[src/rtl/ws2812_bit_tx.sv]
// WS2812 single-wire NRZ bit encoder: one data bit per bit_rdy_in strobe becomes
// a fixed-period pulse whose high time depends on the bit value.
module ws2812_bit_tx #(
  parameter int CNT_W   = 8,
  parameter int OUT_INV = 0
) (
  input  logic             clk_in,
  input  logic             rst_n_in,
  input  logic             bit_rdy_in,
  input  logic             bit_data_in,
  input  logic [CNT_W-1:0] t0h_cnt_in,
  input  logic [CNT_W-1:0] t1h_cnt_in,
  input  logic [CNT_W-1:0] tp_cnt_in,
  output logic             bit_done_out,
  output logic             busy_out,
  output logic             bit_code_out
);

  localparam logic INV = (OUT_INV != 0);

  typedef enum logic [1:0] {
    IDLE = 2'd0,
    HIGH = 2'd1,
    LOW  = 2'd2
  } state_t;

  state_t           state_q, state_d;
  logic [CNT_W-1:0] cnt_q, cnt_d;
  logic [CNT_W-1:0] th_q, th_d;
  logic [CNT_W-1:0] tp_q, tp_d;
  logic             done_q, done_d;
  logic             code_q, code_d;

  logic             end_of_bit;
  logic             accept;
  logic             line_d;
  logic [CNT_W-1:0] th_sel;
  logic [CNT_W-1:0] th_clamp;
  logic [CNT_W-1:0] tp_clamp;

  // Valid/ready: bit_rdy_in is honoured only in IDLE or in the final cycle of a
  // period (cnt == tp); any other strobe is dropped, nothing is queued.
  always_comb begin
    end_of_bit = (state_q != IDLE) && (cnt_q == tp_q);
    accept     = bit_rdy_in && ((state_q == IDLE) || end_of_bit);
    th_sel     = bit_data_in ? t1h_cnt_in : t0h_cnt_in;
    th_clamp   = (th_sel == '0) ? CNT_W'(1) : th_sel;
    tp_clamp   = (tp_cnt_in < CNT_W'(3)) ? CNT_W'(3) : tp_cnt_in;
  end

  always_comb begin
    state_d = state_q;
    cnt_d   = cnt_q;
    th_d    = th_q;
    tp_d    = tp_q;
    line_d  = code_q ^ INV;
    if (accept) begin
      state_d = HIGH;
      cnt_d   = CNT_W'(1);
      th_d    = th_clamp;
      tp_d    = tp_clamp;
      line_d  = 1'b1;
    end else if (end_of_bit) begin
      state_d = IDLE;
      cnt_d   = '0;
      line_d  = 1'b0;
    end else if (state_q != IDLE) begin
      cnt_d = cnt_q + CNT_W'(1);
      // A high time that reaches the period keeps the line high to the end.
      if ((state_q == HIGH) && (cnt_q == th_q) && (th_q < tp_q)) begin
        state_d = LOW;
        line_d  = 1'b0;
      end
    end
    // Fires one cycle early so the controller's registered strobe meets cnt == tp.
    done_d = (state_d != IDLE) && (cnt_d == (tp_d - CNT_W'(1)));
    code_d = line_d ^ INV;
  end

  always_ff @(posedge clk_in or negedge rst_n_in) begin
    if (!rst_n_in) begin
      state_q <= IDLE;
      cnt_q   <= '0;
      th_q    <= '0;
      tp_q    <= '0;
      done_q  <= 1'b0;
      code_q  <= INV;
    end else begin
      state_q <= state_d;
      cnt_q   <= cnt_d;
      th_q    <= th_d;
      tp_q    <= tp_d;
      done_q  <= done_d;
      code_q  <= code_d;
    end
  end

  assign bit_done_out = done_q;
  assign busy_out     = (state_q != IDLE);
  assign bit_code_out = code_q;

endmodule

[config.mk]
export PLATFORM = ihp-sg13g2
export DESIGN_NAME = ws2812_bit_tx
export DESIGN_NICKNAME = d
export VERILOG_FILES = /design/src/rtl/ws2812_bit_tx.sv
export SDC_FILE = /design/constraint.sdc
export NUM_CORES = 1
export LEC_CHECK = 0
export BUFFER_PORTS_ARGS = -buffer_cell sg13g2_buf_2
export CELL_PAD_IN_SITES_DETAIL_PLACEMENT = 1
export CELL_PAD_IN_SITES_GLOBAL_PLACEMENT = 1
export CORE_AREA = 18 18 128 131
export CTS_CLUSTER_DIAMETER = 200
export DETAILED_ROUTE_END_ITERATION = 10
export DIE_AREA = 0 0 146 149
export PLACE_DENSITY = 0.64
export SLEW_MARGIN = 20
export SYNTH_ARGS = -nofsm -noshare
export SYNTH_HDL_FRONTEND = slang
export SYNTH_SLANG_ARGS = --single-unit
export TNS_END_PERCENT = 1
[constraint.sdc]
create_clock -name clk_in -period 2.9 [get_ports clk_in]
set_input_delay 0.58 -clock clk_in [delete_from_list [all_inputs] [get_ports clk_in]]
set_output_delay 0.58 -clock clk_in [all_outputs]
set_load 0.02 [all_outputs]
Word-level counts from Yosys, hierarchy flattened
Index checks and enable logic that the tools add are counted.
- memories: 0
- memory bits (read-only): 0
- bits in latches: 0
- memory bits (writable): 0
- output and inout port bits: 3
- flip-flop bits (word level): 28
- shifts and indexed selects: 0
- divide/modulo/power cells: 0
- add/subtract/negate cells: 2
- multiply operators: 0
- reduce and logical (&&, ||, !) cells: 13
- eq/ne operators: 4
- $lt $le $gt $ge: 2
- bitwise logic cells: 0
- mux-type cells: 15
- operator list (operator ; count):
    $mux 8 ; 7
    $eq 8x8->1 ; 3
    $add 8x1->8 const B ; 1
    $logic_not 8->1 ; 1
    $lt 8x2->1 const B ; 1
    $lt 8x8->1 ; 1
    $mux 2 ; 4
    $sub 8x1->8 const B ; 1
    $reduce_bool 3->1 ; 2
    $logic_and 1x1->1 ; 5
    $mux 1 ; 4
    $reduce_bool 2->1 ; 2
    $eq 2x1->1 const B ; 1
    $logic_not 2->1 ; 1
    $reduce_and 2->1 ; 1
    $logic_or 1x1->1 ; 1

Longest topological paths before layout
Gate-level depths: netlist of the first run.
- word-level depth: 9
- mapped depth: 9

Worst setup path before layout of the first run
OpenSTA, ideal clock, no wires.
- path type: input -> register
- start: input tp_cnt_in[3]
- end: register done_q (netlist: bit_done_out)
- path buffers: 0
- data required time: 2.765 ns
- setup time: 0.135 ns
- arrival: 1.578 ns
- stages on the path: 8
- setup slack: 1.187 ns
- cells stage by stage: or4_1 > o21ai_1 > nor4_1 > a221oi_1 > nand2b_1 > and3_1 > a221oi_1 > nor4_2
- longest elaborated chain between the ends: 6
- ends and longest elaborated chain (element ; RTL line ; text):
    start, declared ; 13 ; input logic [CNT_W-1:0] tp_cnt_in,
    $lt 8x2->1 ; 48 ; tp_clamp = (tp_cnt_in < CNT_W'(3)) ? CNT_W'(3) : tp_cnt_in;
    $mux 8 (*) ; 48 ;
    $mux 8 (*) ; 57 ; if (accept) begin
    $sub 8x1->8 (*) ; 76 ; done_d = (state_d != IDLE) && (cnt_d == (tp_d - CNT_W'(1)));
    $eq 8x8->1 (*) ; 76 ;
    $logic_and 1x1->1 (*) ; 76 ;
    via done_d ; 31 ; logic done_q, done_d;
    end signal, assigned ; 93 ; done_q <= done_d;
    end, declared ; 31 ;
Mark *: on every way through the listed nets, which the timed path passes. The rest lies on a longest branch.
A chain may end at the register's enable or synchronous reset.

Worst setup path in the final report of the first run
- start: register tp_q[7]
- end: register done_q (netlist: bit_done_out)
- longest elaborated chain between the ends: 8
- elaborated cells between the ends (all ways): 17
- those cells by class: 1 x add/sub; 1 x order compare; 2 x eq/ne; 7 x mux; 6 x reduce/logical
- ends and longest elaborated chain (element ; RTL line ; text):
    start, declared ; 30 ; logic [CNT_W-1:0] tp_q, tp_d;
    start signal, assigned ; 92 ; tp_q <= tp_d;
    $eq 8x8->1 / $lt 8x8->1 (equally long branches) ; 44, 70 ;
    $logic_and 1x1->1 (on tied branches) ; 44, 70 ;
    $logic_or 1x1->1 / $mux 2 (equally long branches) ; 45, 70 ;
    $logic_and 1x1->1 / $mux 2 (equally long branches) ; 45, 67 ;
    $mux 8 / $mux 2 (equally long branches) ; 57, 63 ;
    $sub 8x1->8 / $mux 2 (equally long branches) ; 76, 57 ;
    $eq 8x8->1 / $reduce_bool 2->1 (equally long branches) ; 76 ;
    $logic_and 1x1->1 (*) ; 76 ;
    via done_d ; 31 ;
Marks and branches as above.

==> results of run 1 <==
==> layer usage <==
metal | global-route usage [%] | vias up | wire, um
Metal1 | - | 961 | -
Metal2 | 14.54 | 859 | 4661
Metal5 | 0 | - | 0
Metal3 | 7.792 | 20 | 3394
Metal4 | 0 | 0 | 175
==> stage by stage <==
step / utilization [%] / total power (W)
after detailed placement: 32.41 / 0.001623
after global routing: 33.02 / 0.001902
after floorplan: - / 0.001410
after global placement: 32.41 / 0.001606
after CTS: 33.02 / 0.001775
final: 33.02 / 0.001765
==> sequential cells by signal (all words and copies together), names as in the netlist <==
name          flops
bit_code_out      1
tp_q              8
th_q              8
cnt_q             8
bit_done_out      1
state_q           2
==> critical path: cells and delay by family (launching register included) <==
| kind | cells | cell delay [ns] |
|---|---|---|
| compound gates | 2 | 0.45 |
| simple gates | 2 | 0.32 |
| mux | 2 | 0.32 |
| xor+xnor | 2 | 0.29 |
| flops | 1 | 0.27 |
| buf+inv | 1 | 0.22 |
==> layout make-up <==
class / count / area, sq um
Timing Repair Buffer: 42 / 359.3
Inverter: 21 / 116.1
Clock buffer: 5 / 72.58
Sequential cell: 28 / 1372
Multi-Input combinational cell: 189 / 2041
Fill cell: 893 / 8036
==> cells in the final DEF (no fill, tap or decap), drive strengths merged <==
cell type / count
dfrbpq: 28
buf: 47
or4: 2
mux2: 11
nand3b: 3
nor3: 8
nand2b: 7
nor4: 8
and4: 2
xnor2: 20
nand3: 12
nand4: 5
or2: 4
a221oi: 9
xor2: 5
nand2: 13
nor2b: 7
o21ai: 19
or3: 3
a21oi: 13
and3: 3
inv: 21
a22oi: 4
and2: 7
nor2: 23
a21o: 1
==> cell families after synthesis <==
kind of cell / Yosys count / share of synthesized area [%]
flip-flops: 28 / 37.80
XOR/XNOR: 25 / 10.00
AND/OR/NAND/NOR: 107 / 27.60
buffers and inverters: 28 / 5.950
multiplexers: 11 / 5.500
AO/OA/AOI/OAI: 46 / 13.15
==> report_power, final <==
group          internal, W  switching [W]
Sequential        0.000735       0.000139
Combinational     0.000338       0.000401
Clock            0.0000640      0.0000864
==> how the worst max path moves through the flow <==
stage | to | cells after the start | start
4_1_cts | bit_done_out | 9 | tp_q[7]
3_5_place_dp | bit_done_out | 9 | bit_rdy_in
2_1_floorplan | bit_done_out | 8 | tp_cnt_in[3]
5_1_grt | bit_done_out | 9 | tp_q[7]
6_report | bit_done_out | 9 | tp_q[7]
3_3_place_gp | bit_done_out | 9 | cnt_q[6]
==> flow_metrics.tcl, run 1 <==
set metrics [dict create \
    outcome "finished clean" \
    diodes 0 \
    path_class "reg2reg" \
    cp_cell_sequence "xnor2_1 > nand4_1 > o21ai_1 > buf_1 > a221oi_1 > xnor2_1 > mux2_1 > mux2_1 > nor4_2" \
    post-cts-setup-buffer-count 0 \
    worst_slack_on_hold_paths_ns 0.3110 \
    clock_latency_ns 0.21 \
    timing_worst_slew_pin_value_ns 0.3774 \
    timing.critical_path.slowest_stage_cell "sg13g2_o21ai_1" \
    floorplan.io_pins 31 \
    ctsHoldBuffers 0 \
    floorplan.initialDensity_pct 30.25 \
    vias 1840 \
    core.rowCount 29 \
    grt_pass1_wl_um 13050 \
    finalWeightedCongestion 0.4499 \
    final_period_minus_worst_setup_slack_ns 2.011 \
    timing.max_slew.rel_slack_pct 84.95 \
    finalHoldViolCount 0 \
    worstPathArrival_ns 2.08 \
    critical_path_peak_fanout 7 \
    synth.area.top_cells "sg13g2_dfrbpq_1 (38%), sg13g2_xnor2_1 (8.0%), sg13g2_mux2_1 (5.5%)" \
    syn_nets 273 \
    cts.path.max_buffers 2 \
    final-instance-count-excl-fill 285 \
    min_path_cells 2 \
    cts_tree "done" \
    post_synth_inst_count 245 \
    critical_path_required_ns 2.97 \
    final_antenna_net_count 0 \
    worst_reg2reg_path_endpoint "bit_done_out" \
    max_cap_violations 0 \
    die-area_sq_um 21750 \
    critical-path-max-stage-delay_ns 0.29 \
    placeableCoreArea_sq_um 12000 \
    timing.hold.worst.class "reg2reg" \
    place.detailed.instances 280 \
    cts_max_level 2 \
    vdd.ir_drop.worst_mv 13.34 \
    critPathLaunchType "flop" \
    rsz_0062_raised_after_global_routing "false" \
    r2r_start "tp_q[7]" \
    r2r_cells 9 \
    timing.final.max_slew_violations 0 \
    setup_violations 0 \
    drt_pass1_iterations 4 \
    worst_slack_ns 0.8895 \
    hold_start "bit_code_out" \
    timing.final.crit_share_pct 69.33 \
    max_freq_mhz 497.4 \
    drt-total-wl_um 8231 \
    ctsResizeCount 0 \
    clock_sinks 28 \
    final_worst_clock_skew_ns 0.009307 \
    die_w_um 146 \
    port_buffers 30 \
    drc 0 \
    synth_seq_area_share_pct 37.80 \
    powerDensity_nw_per_um2 445.5 \
    detailedPlacementHpwl_um 6802 \
    total_leakage_power_nw 489.3 \
    netlist-cell-type-count 33 \
    drt-vias-per-instance 6.456 \
    syn_area_sq_um 3629 \
    pins_over_their_fanout_limit 0 \
    ctsRootBufferMaster "sg13g2_buf_4" \
    grt_pass1_vias 2038 \
    grt_max_degree 9 \
    route.detailed.wl_per_inst_um 28.88 \
    grt_antenna_before_repair 0 \
    violation_count_after_the_first_detailed_route_iteration 162 \
    design.final.nets 315 \
    pre_cts_ws_ns 0.8756 \
    fp.dieH_um 149 \
    most_frequently_used_cell_type_in_the_post_synthesis_netlist "sg13g2_dfrbpq_1" \
    yosys_most_used_dff "sg13g2_dfrbpq_1" \
    post_route_cells_drive_above_1_share_pct 14.04 \
    endpoint_kind "flop" \
    cts.reportedPaths.clkPinSlew_ns 0.05 \
    placedInstanceArea_sq_um 3888 \
    ys_seq_elements 28 \
    synthDominantCellAreaShare_pct 37.80 \
    overflow 0 \
    grt_use_total_pct 5.345 \
    ys_warn_count 1 \
    r2r_setup_slack_ns 0.89 \
    synth_common_cells "sg13g2_dfrbpq_1 (28), sg13g2_nor2_1 (23), sg13g2_inv_1 (20), sg13g2_xnor2_1 (20), sg13g2_o21ai_1 (19)" \
    floorplan.tapcells 0 \
    post_synth.cell_area_avg_sq_um 14.81 \
    cts_buffers 5 \
    library_cell_with_the_largest_summed_area_after_synthesis "sg13g2_dfrbpq_1" \
    syn2layout_area_growth_pct 9.150 \
    fin_area_sq_um 3961 \
    fin_setup_tns_ns 0 \
    min_to "bit_code_out" \
]
(Power assumes the default switching activity.)
==> run 2: changes to the inputs <==
--- a/config.mk
+++ b/config.mk
@@ -12,7 +12,7 @@
 export CTS_CLUSTER_DIAMETER = 200
 export DETAILED_ROUTE_END_ITERATION = 10
 export DIE_AREA = 0 0 146 149
-export PLACE_DENSITY = 0.64
+export PLACE_DENSITY = 0.67
 export SLEW_MARGIN = 20
 export SYNTH_ARGS = -nofsm -noshare
 export SYNTH_HDL_FRONTEND = slang
==> constraint.sdc (replaced) <==
create_clock -name clk_in -period 1.8 [get_ports clk_in]
set_input_delay 0.36 -clock clk_in [delete_from_list [all_inputs] [get_ports clk_in]]
set_output_delay 0.36 -clock clk_in [all_outputs]
set_load 0.02 [all_outputs]
==> run 2 against run 1 <==
Net effect:
- clock skew decreased by 0.0039 ns
- via count increased by 3.8%
- combinational power increased by 86%
- utilization increased by 2.1 points
- critical path type unchanged
- critical endpoint unchanged
- largest cell class unchanged
- largest power group is now combinational logic
==> flow_metrics.tcl, run 2 (synthesis gave the netlist of run 1 again) <==
set metrics [dict create \
    outcome "finished clean" \
    timing.final.max_slew_violations 0 \
    port_buffers 30 \
    max_cap_violations 0 \
    r2r_cells 10 \
    cts_buffers 5 \
    endpoint_kind "flop" \
    final_antenna_net_count 0 \
    grt_pass1_wl_um 13080 \
    place.detailed.instances 299 \
    detailedPlacementHpwl_um 6918 \
    vdd.ir_drop.worst_mv 3.803 \
    min_path_cells 2 \
    placeableCoreArea_sq_um 12000 \
    drt-total-wl_um 8372 \
    grt_antenna_before_repair 0 \
    worstPathArrival_ns 1.79 \
    floorplan.initialDensity_pct 30.25 \
    most_common_library_cell_in_the_layout_ignoring_fill_and_taps "sg13g2_buf_1" \
    rsz_0062_raised_after_global_routing "true" \
    power_w 0.002958 \
    drt_pass1_iterations 4 \
    pins_over_their_fanout_limit 0 \
    violation_count_after_the_first_detailed_route_iteration 117 \
    syn2layout_area_growth_pct 16.25 \
    grt_use_total_pct 5.313 \
    pre_cts_ws_ns 0.01399 \
    total_leakage_power_nw 471.1 \
    cts.reportedPaths.clkPinSlew_ns 0.05 \
    worst_slack_ns 0.06703 \
    timing.final.crit_share_pct 96.28 \
    design.final.nets 344 \
    overflow 0 \
    finalHoldViolCount 0 \
    cts_max_level 2 \
    finalWeightedCongestion 0.4402 \
    diodes 0 \
    layout_common_cells "sg13g2_buf_1 (38), sg13g2_buf_2 (33), sg13g2_dfrbpq_1 (24)" \
    critPathLaunchType "flop" \
    route.detailed.wl_per_inst_um 26.66 \
    core.rowCount 29 \
    floorplan.io_pins 31 \
    die-area_sq_um 21750 \
    ctsHoldBuffers 0 \
    floorplan.tapcells 0 \
    final_period_minus_worst_setup_slack_ns 1.733 \
    clock_latency_ns 0.20 \
    final_worst_clock_skew_ns 0.005430 \
    timing.hold.worst.class "reg2reg" \
    final-instance-count-excl-fill 314 \
    timing.max_slew.rel_slack_pct 89.91 \
    vias 1910 \
    ctsRootBufferMaster "sg13g2_buf_4" \
    critical_path_required_ns 1.86 \
    clock_sinks 28 \
    cts.path.max_buffers 2 \
    critical_path_peak_fanout 6 \
    grt_max_degree 9 \
    die_w_um 146 \
    fp.dieH_um 149 \
    timing_worst_slew_pin_value_ns 0.2529 \
    drt-vias-per-instance 6.083 \
    setup_violations 0 \
    max_freq_mhz 577.0 \
    fillerInstances 900 \
    cts_tree "done" \
    biggestRegsByFlops "cnt_q: 8 flops, th_q: 8 flops, tp_q: 8 flops" \
    grt_pass1_vias 2077 \
    fin_setup_tns_ns 0 \
    drc 0 \
    path_class "reg2reg" \
    powerDensity_nw_per_um2 701.3 \
    post_route_cells_drive_above_1_share_pct 16.88 \
]
==> run 2: cell count changes in the layout (fill, tap and decap cells not counted), moves of 2 or more <==
cell / before / now
sg13g2_buf_1: 12 / 38
sg13g2_dfrbpq_1: 28 / 24
sg13g2_dfrbpq_2: 0 / 4
sg13g2_buf_2: 30 / 33
sg13g2_a21oi_1: 13 / 11
sg13g2_a21oi_2: 0 / 2
==> run 2: routing by layer <==
metal | wire length, um | track usage (%)
Metal3 | 3266 | 7.456
Metal2 | 4921 | 14.69
Metal5 | 0 | 0
Metal4 | 184 | 0.1533
==> run 2: cell type report <==
cell class	instances	area, sq um	share of cell area, %
inverters	21	116.1	2.753
flip-flops and latches	28	1379	32.69
repair buffers	71	575.2	13.63
multi-input cells	189	2076	49.20
clock buffers	5	72.58	1.720
==> run 2: path summary, 6_finish.rpt <==
path	start	to	slack (ns)
setup / recovery	cnt_q[4]	bit_done_out	0.07
min in group asynchronous	rst_n_in	tp_q[2]	0.42
setup reg to reg	cnt_q[4]	bit_done_out	0.07
hold / removal	bit_code_out	bit_code_out	0.30
hold reg to reg	bit_code_out	bit_code_out	0.30
max in group asynchronous	rst_n_in	cnt_q[2]	1.10
==> run 2: through the flow <==
stage | util, % | hold slack [ns] | area [sq um]
floorplan | - | 0.2782 | 3629
global placement | 33.58 | 0.2855 | 4028
detailed placement | 33.58 | 0.2888 | 4028
CTS | 34.18 | 0.3033 | 4101
global route | 35.16 | 0.3434 | 4218
finish | 35.16 | 0.3025 | 4218
==> run 2: timing repair <==
item	4_1_cts	5_1_grt
resized for setup	0	11
setup endpoints to repair	0	1
setup buffers	0	10
==> run 2: power by group <==
part,internal [W],switching (W)
Sequential,0.00119,0.000147
Clock,0.000103,0.000134
Combinational,0.000625,0.000757
==> run 2: worst max-delay path, cell delays in order, from the launching register on <==
cell and delay [ns]:
sg13g2_dfrbpq_1 0.24, sg13g2_xnor2_1 0.13, sg13g2_nand4_1 0.17, sg13g2_o21ai_1 0.16
sg13g2_buf_2 0.14, sg13g2_buf_2 0.09, sg13g2_a221oi_1 0.11, sg13g2_xnor2_1 0.14
sg13g2_mux2_1 0.15, sg13g2_nand3b_1 0.15, sg13g2_nor4_2 0.12
==> run 3: changes to the inputs <==
--- a/config.mk
+++ b/config.mk
@@ -13,6 +13,7 @@
 export DETAILED_ROUTE_END_ITERATION = 10
 export DIE_AREA = 0 0 146 149
 export PLACE_DENSITY = 0.67
+export REMOVE_ABC_BUFFERS = 1
 export SLEW_MARGIN = 20
 export SYNTH_ARGS = -nofsm -noshare
 export SYNTH_HDL_FRONTEND = slang
==> run 3 against run 2 <==
Net effect:
- first-iteration DRC count shrank 35%
- global-route usage grew 0.46 points
- clock power hardly changed
- critical path depth stayed put
- total power is 1.0% higher
- critical path type unchanged
==> flow_metrics.tcl, run 3 (synthesis gave the netlist of run 1 again) <==
set metrics [dict create \
    outcome "finished clean" \
    critPathTopFamily "simple AND/OR/NAND/NOR gates" \
    die-area_sq_um 21750 \
    cts_tree "done" \
    path_class "reg2reg" \
    critical-path-max-stage-delay_ns 0.22 \
    timing_worst_slew_pin_value_ns 0.2319 \
    critical_path_peak_fanout 4 \
    die_w_um 146 \
    pins_over_their_fanout_limit 0 \
    cts.reportedPaths.clkPinSlew_ns 0.05 \
    cp_cell_sequence "xnor2_1 > nand4_1 > o21ai_1 > buf_2 > nand2_1 > buf_4 > mux2_2 > nor3_1 > a221oi_1 > nor4_2" \
    drt-vias-per-instance 6.257 \
    ctsRootBufferMaster "sg13g2_buf_4" \
    biggestRegsByFlops "cnt_q: 8 flops, th_q: 8 flops, tp_q: 8 flops" \
    cts.path.max_buffers 2 \
    most_common_library_cell_in_the_layout_ignoring_fill_and_taps "sg13g2_buf_1" \
    vias 1996 \
    worst_slack_on_hold_paths_ns 0.3026 \
    fp.dieH_um 149 \
    cts_buffers 5 \
    powerDensity_nw_per_um2 701.3 \
    port_buffers 30 \
    design.final.nets 349 \
    critPathLaunchType "flop" \
    route.detailed.wl_per_inst_um 27.98 \
    finalWeightedCongestion 0.4659 \
    final_antenna_net_count 0 \
    floorplan.io_pins 31 \
    setup_violations 0 \
    worst_slack_ns 0.05228 \
    syn2layout_area_growth_pct 17.45 \
    r2r_start "tp_q[1]" \
    diodes 0 \
    post_route_cells_drive_above_1_share_pct 16.93 \
    detailedPlacementHpwl_um 7431 \
    timing.max_slew.rel_slack_pct 90.75 \
    grt_pass1_vias 2139 \
    timing.hold.worst.class "reg2reg" \
    max_cap_violations 0 \
    critical_path_required_ns 1.86 \
    power_w 0.002989 \
    placeableCoreArea_sq_um 12000 \
    grt_pass1_wl_um 14020 \
    critical_path_buf_inv_count 2 \
    cts_max_level 2 \
    ctsHoldBuffers 0 \
    core.rowCount 29 \
    max_freq_mhz 572.2 \
    timing.final.crit_share_pct 97.10 \
    grt_max_degree 9 \
    drt_pass1_iterations 4 \
    total_leakage_power_nw 469.9 \
    grt_antenna_before_repair 0 \
    hold_start "bit_code_out" \
    layout_common_cells "sg13g2_buf_1 (39), sg13g2_buf_2 (35), sg13g2_dfrbpq_1 (25)" \
    final_worst_clock_skew_ns 0.001738 \
    pre_cts_ws_ns 0.03433 \
    floorplan.initialDensity_pct 30.25 \
    vdd.ir_drop.worst_mv 5.246 \
    clock_latency_ns 0.20 \
    timing.critical_path.slowest_stage_cell "sg13g2_o21ai_1" \
    clock_sinks 28 \
    grt_use_total_pct 5.768 \
    floorplan.tapcells 0 \
    endpoint_kind "flop" \
    drc 0 \
    final_period_minus_worst_setup_slack_ns 1.748 \
    overflow 0 \
    setup.worst_path.start "tp_q[1]" \
    drt-total-wl_um 8926 \
    worstPathArrival_ns 1.81 \
    violation_count_after_the_first_detailed_route_iteration 76 \
    finalHoldViolCount 0 \
    timing.final.max_slew_violations 0 \
]
## run 3: changes by cell type in the layout (fill, tap and decap cells not counted), sizes merged
cell  previous run  this run
buf             76        81
## run 3: worst register-to-register path, stage delays in order, from the launching register on
cell and delay, ns:
sg13g2_dfrbpq_1 0.21, sg13g2_xnor2_1 0.15, sg13g2_nand4_1 0.18, sg13g2_o21ai_1 0.22, sg13g2_buf_2 0.15, sg13g2_nand2_1 0.09, sg13g2_buf_4 0.12, sg13g2_mux2_2 0.17
sg13g2_nor3_1 0.12, sg13g2_a221oi_1 0.07, sg13g2_nor4_2 0.15
## run 3: per-stage QoR
| step | instances | area (sq um) | utilization (%) | TNS (ns) |
|---|---|---|---|---|
| 2_1_floorplan | 238 | 3529 | - | -0.1730 |
| 3_3_place_gp | 308 | 4101 | 34.18 | 0 |
| 3_5_place_dp | 308 | 4101 | 34.18 | 0 |
| 4_1_cts | 313 | 4173 | 34.79 | 0 |
| 5_1_grt | 319 | 4262 | 35.53 | -0.04590 |
| 6_report | 319 | 4262 | 35.53 | 0 |
## run 3: timing repair
item	in CTS	in global routing
resized for setup	0	11
setup buffers	0	6
setup endpoints to repair	0	1
## run 3: final cells by class
| cell class | instances | area (sq um) |
|---|---|---|
| fillers | 896 | 7735 |
| multi-input cells | 189 | 2067 |
| flip-flops and latches | 28 | 1377 |
| repair buffers | 76 | 629.6 |
| inverters | 21 | 116.1 |
| clock buffers | 5 | 72.58 |
## run 3: power by group
part	switching [W]	internal, W
logic	0.000793	0.000640
clock network	0.000135	0.000103
registers	0.000132	0.00119
total	0.00106	0.00193
## run 3: final timing paths
path                           endpoint  slack (ns)  cells past startpoint
max                        bit_done_out        0.05                     10
min                        bit_code_out        0.30                      2
max reg2reg                bit_done_out        0.05                     10
min reg2reg                bit_code_out        0.30                      2
max in group asynchronous       th_q[5]        0.94                      3
min in group asynchronous      cnt_q[4]        0.40                      1
## run 3: metal layers
| layer | wire length [um] | GRT usage, % | up-vias |
|---|---|---|---|
| Metal3 | 3700 | 8.546 | 35 |
| Metal5 | 0 | 0 | - |
| Metal2 | 5007 | 15.50 | 921 |
| Metal4 | 217 | 0 | 0 |
| Metal1 | - | - | 1040 |
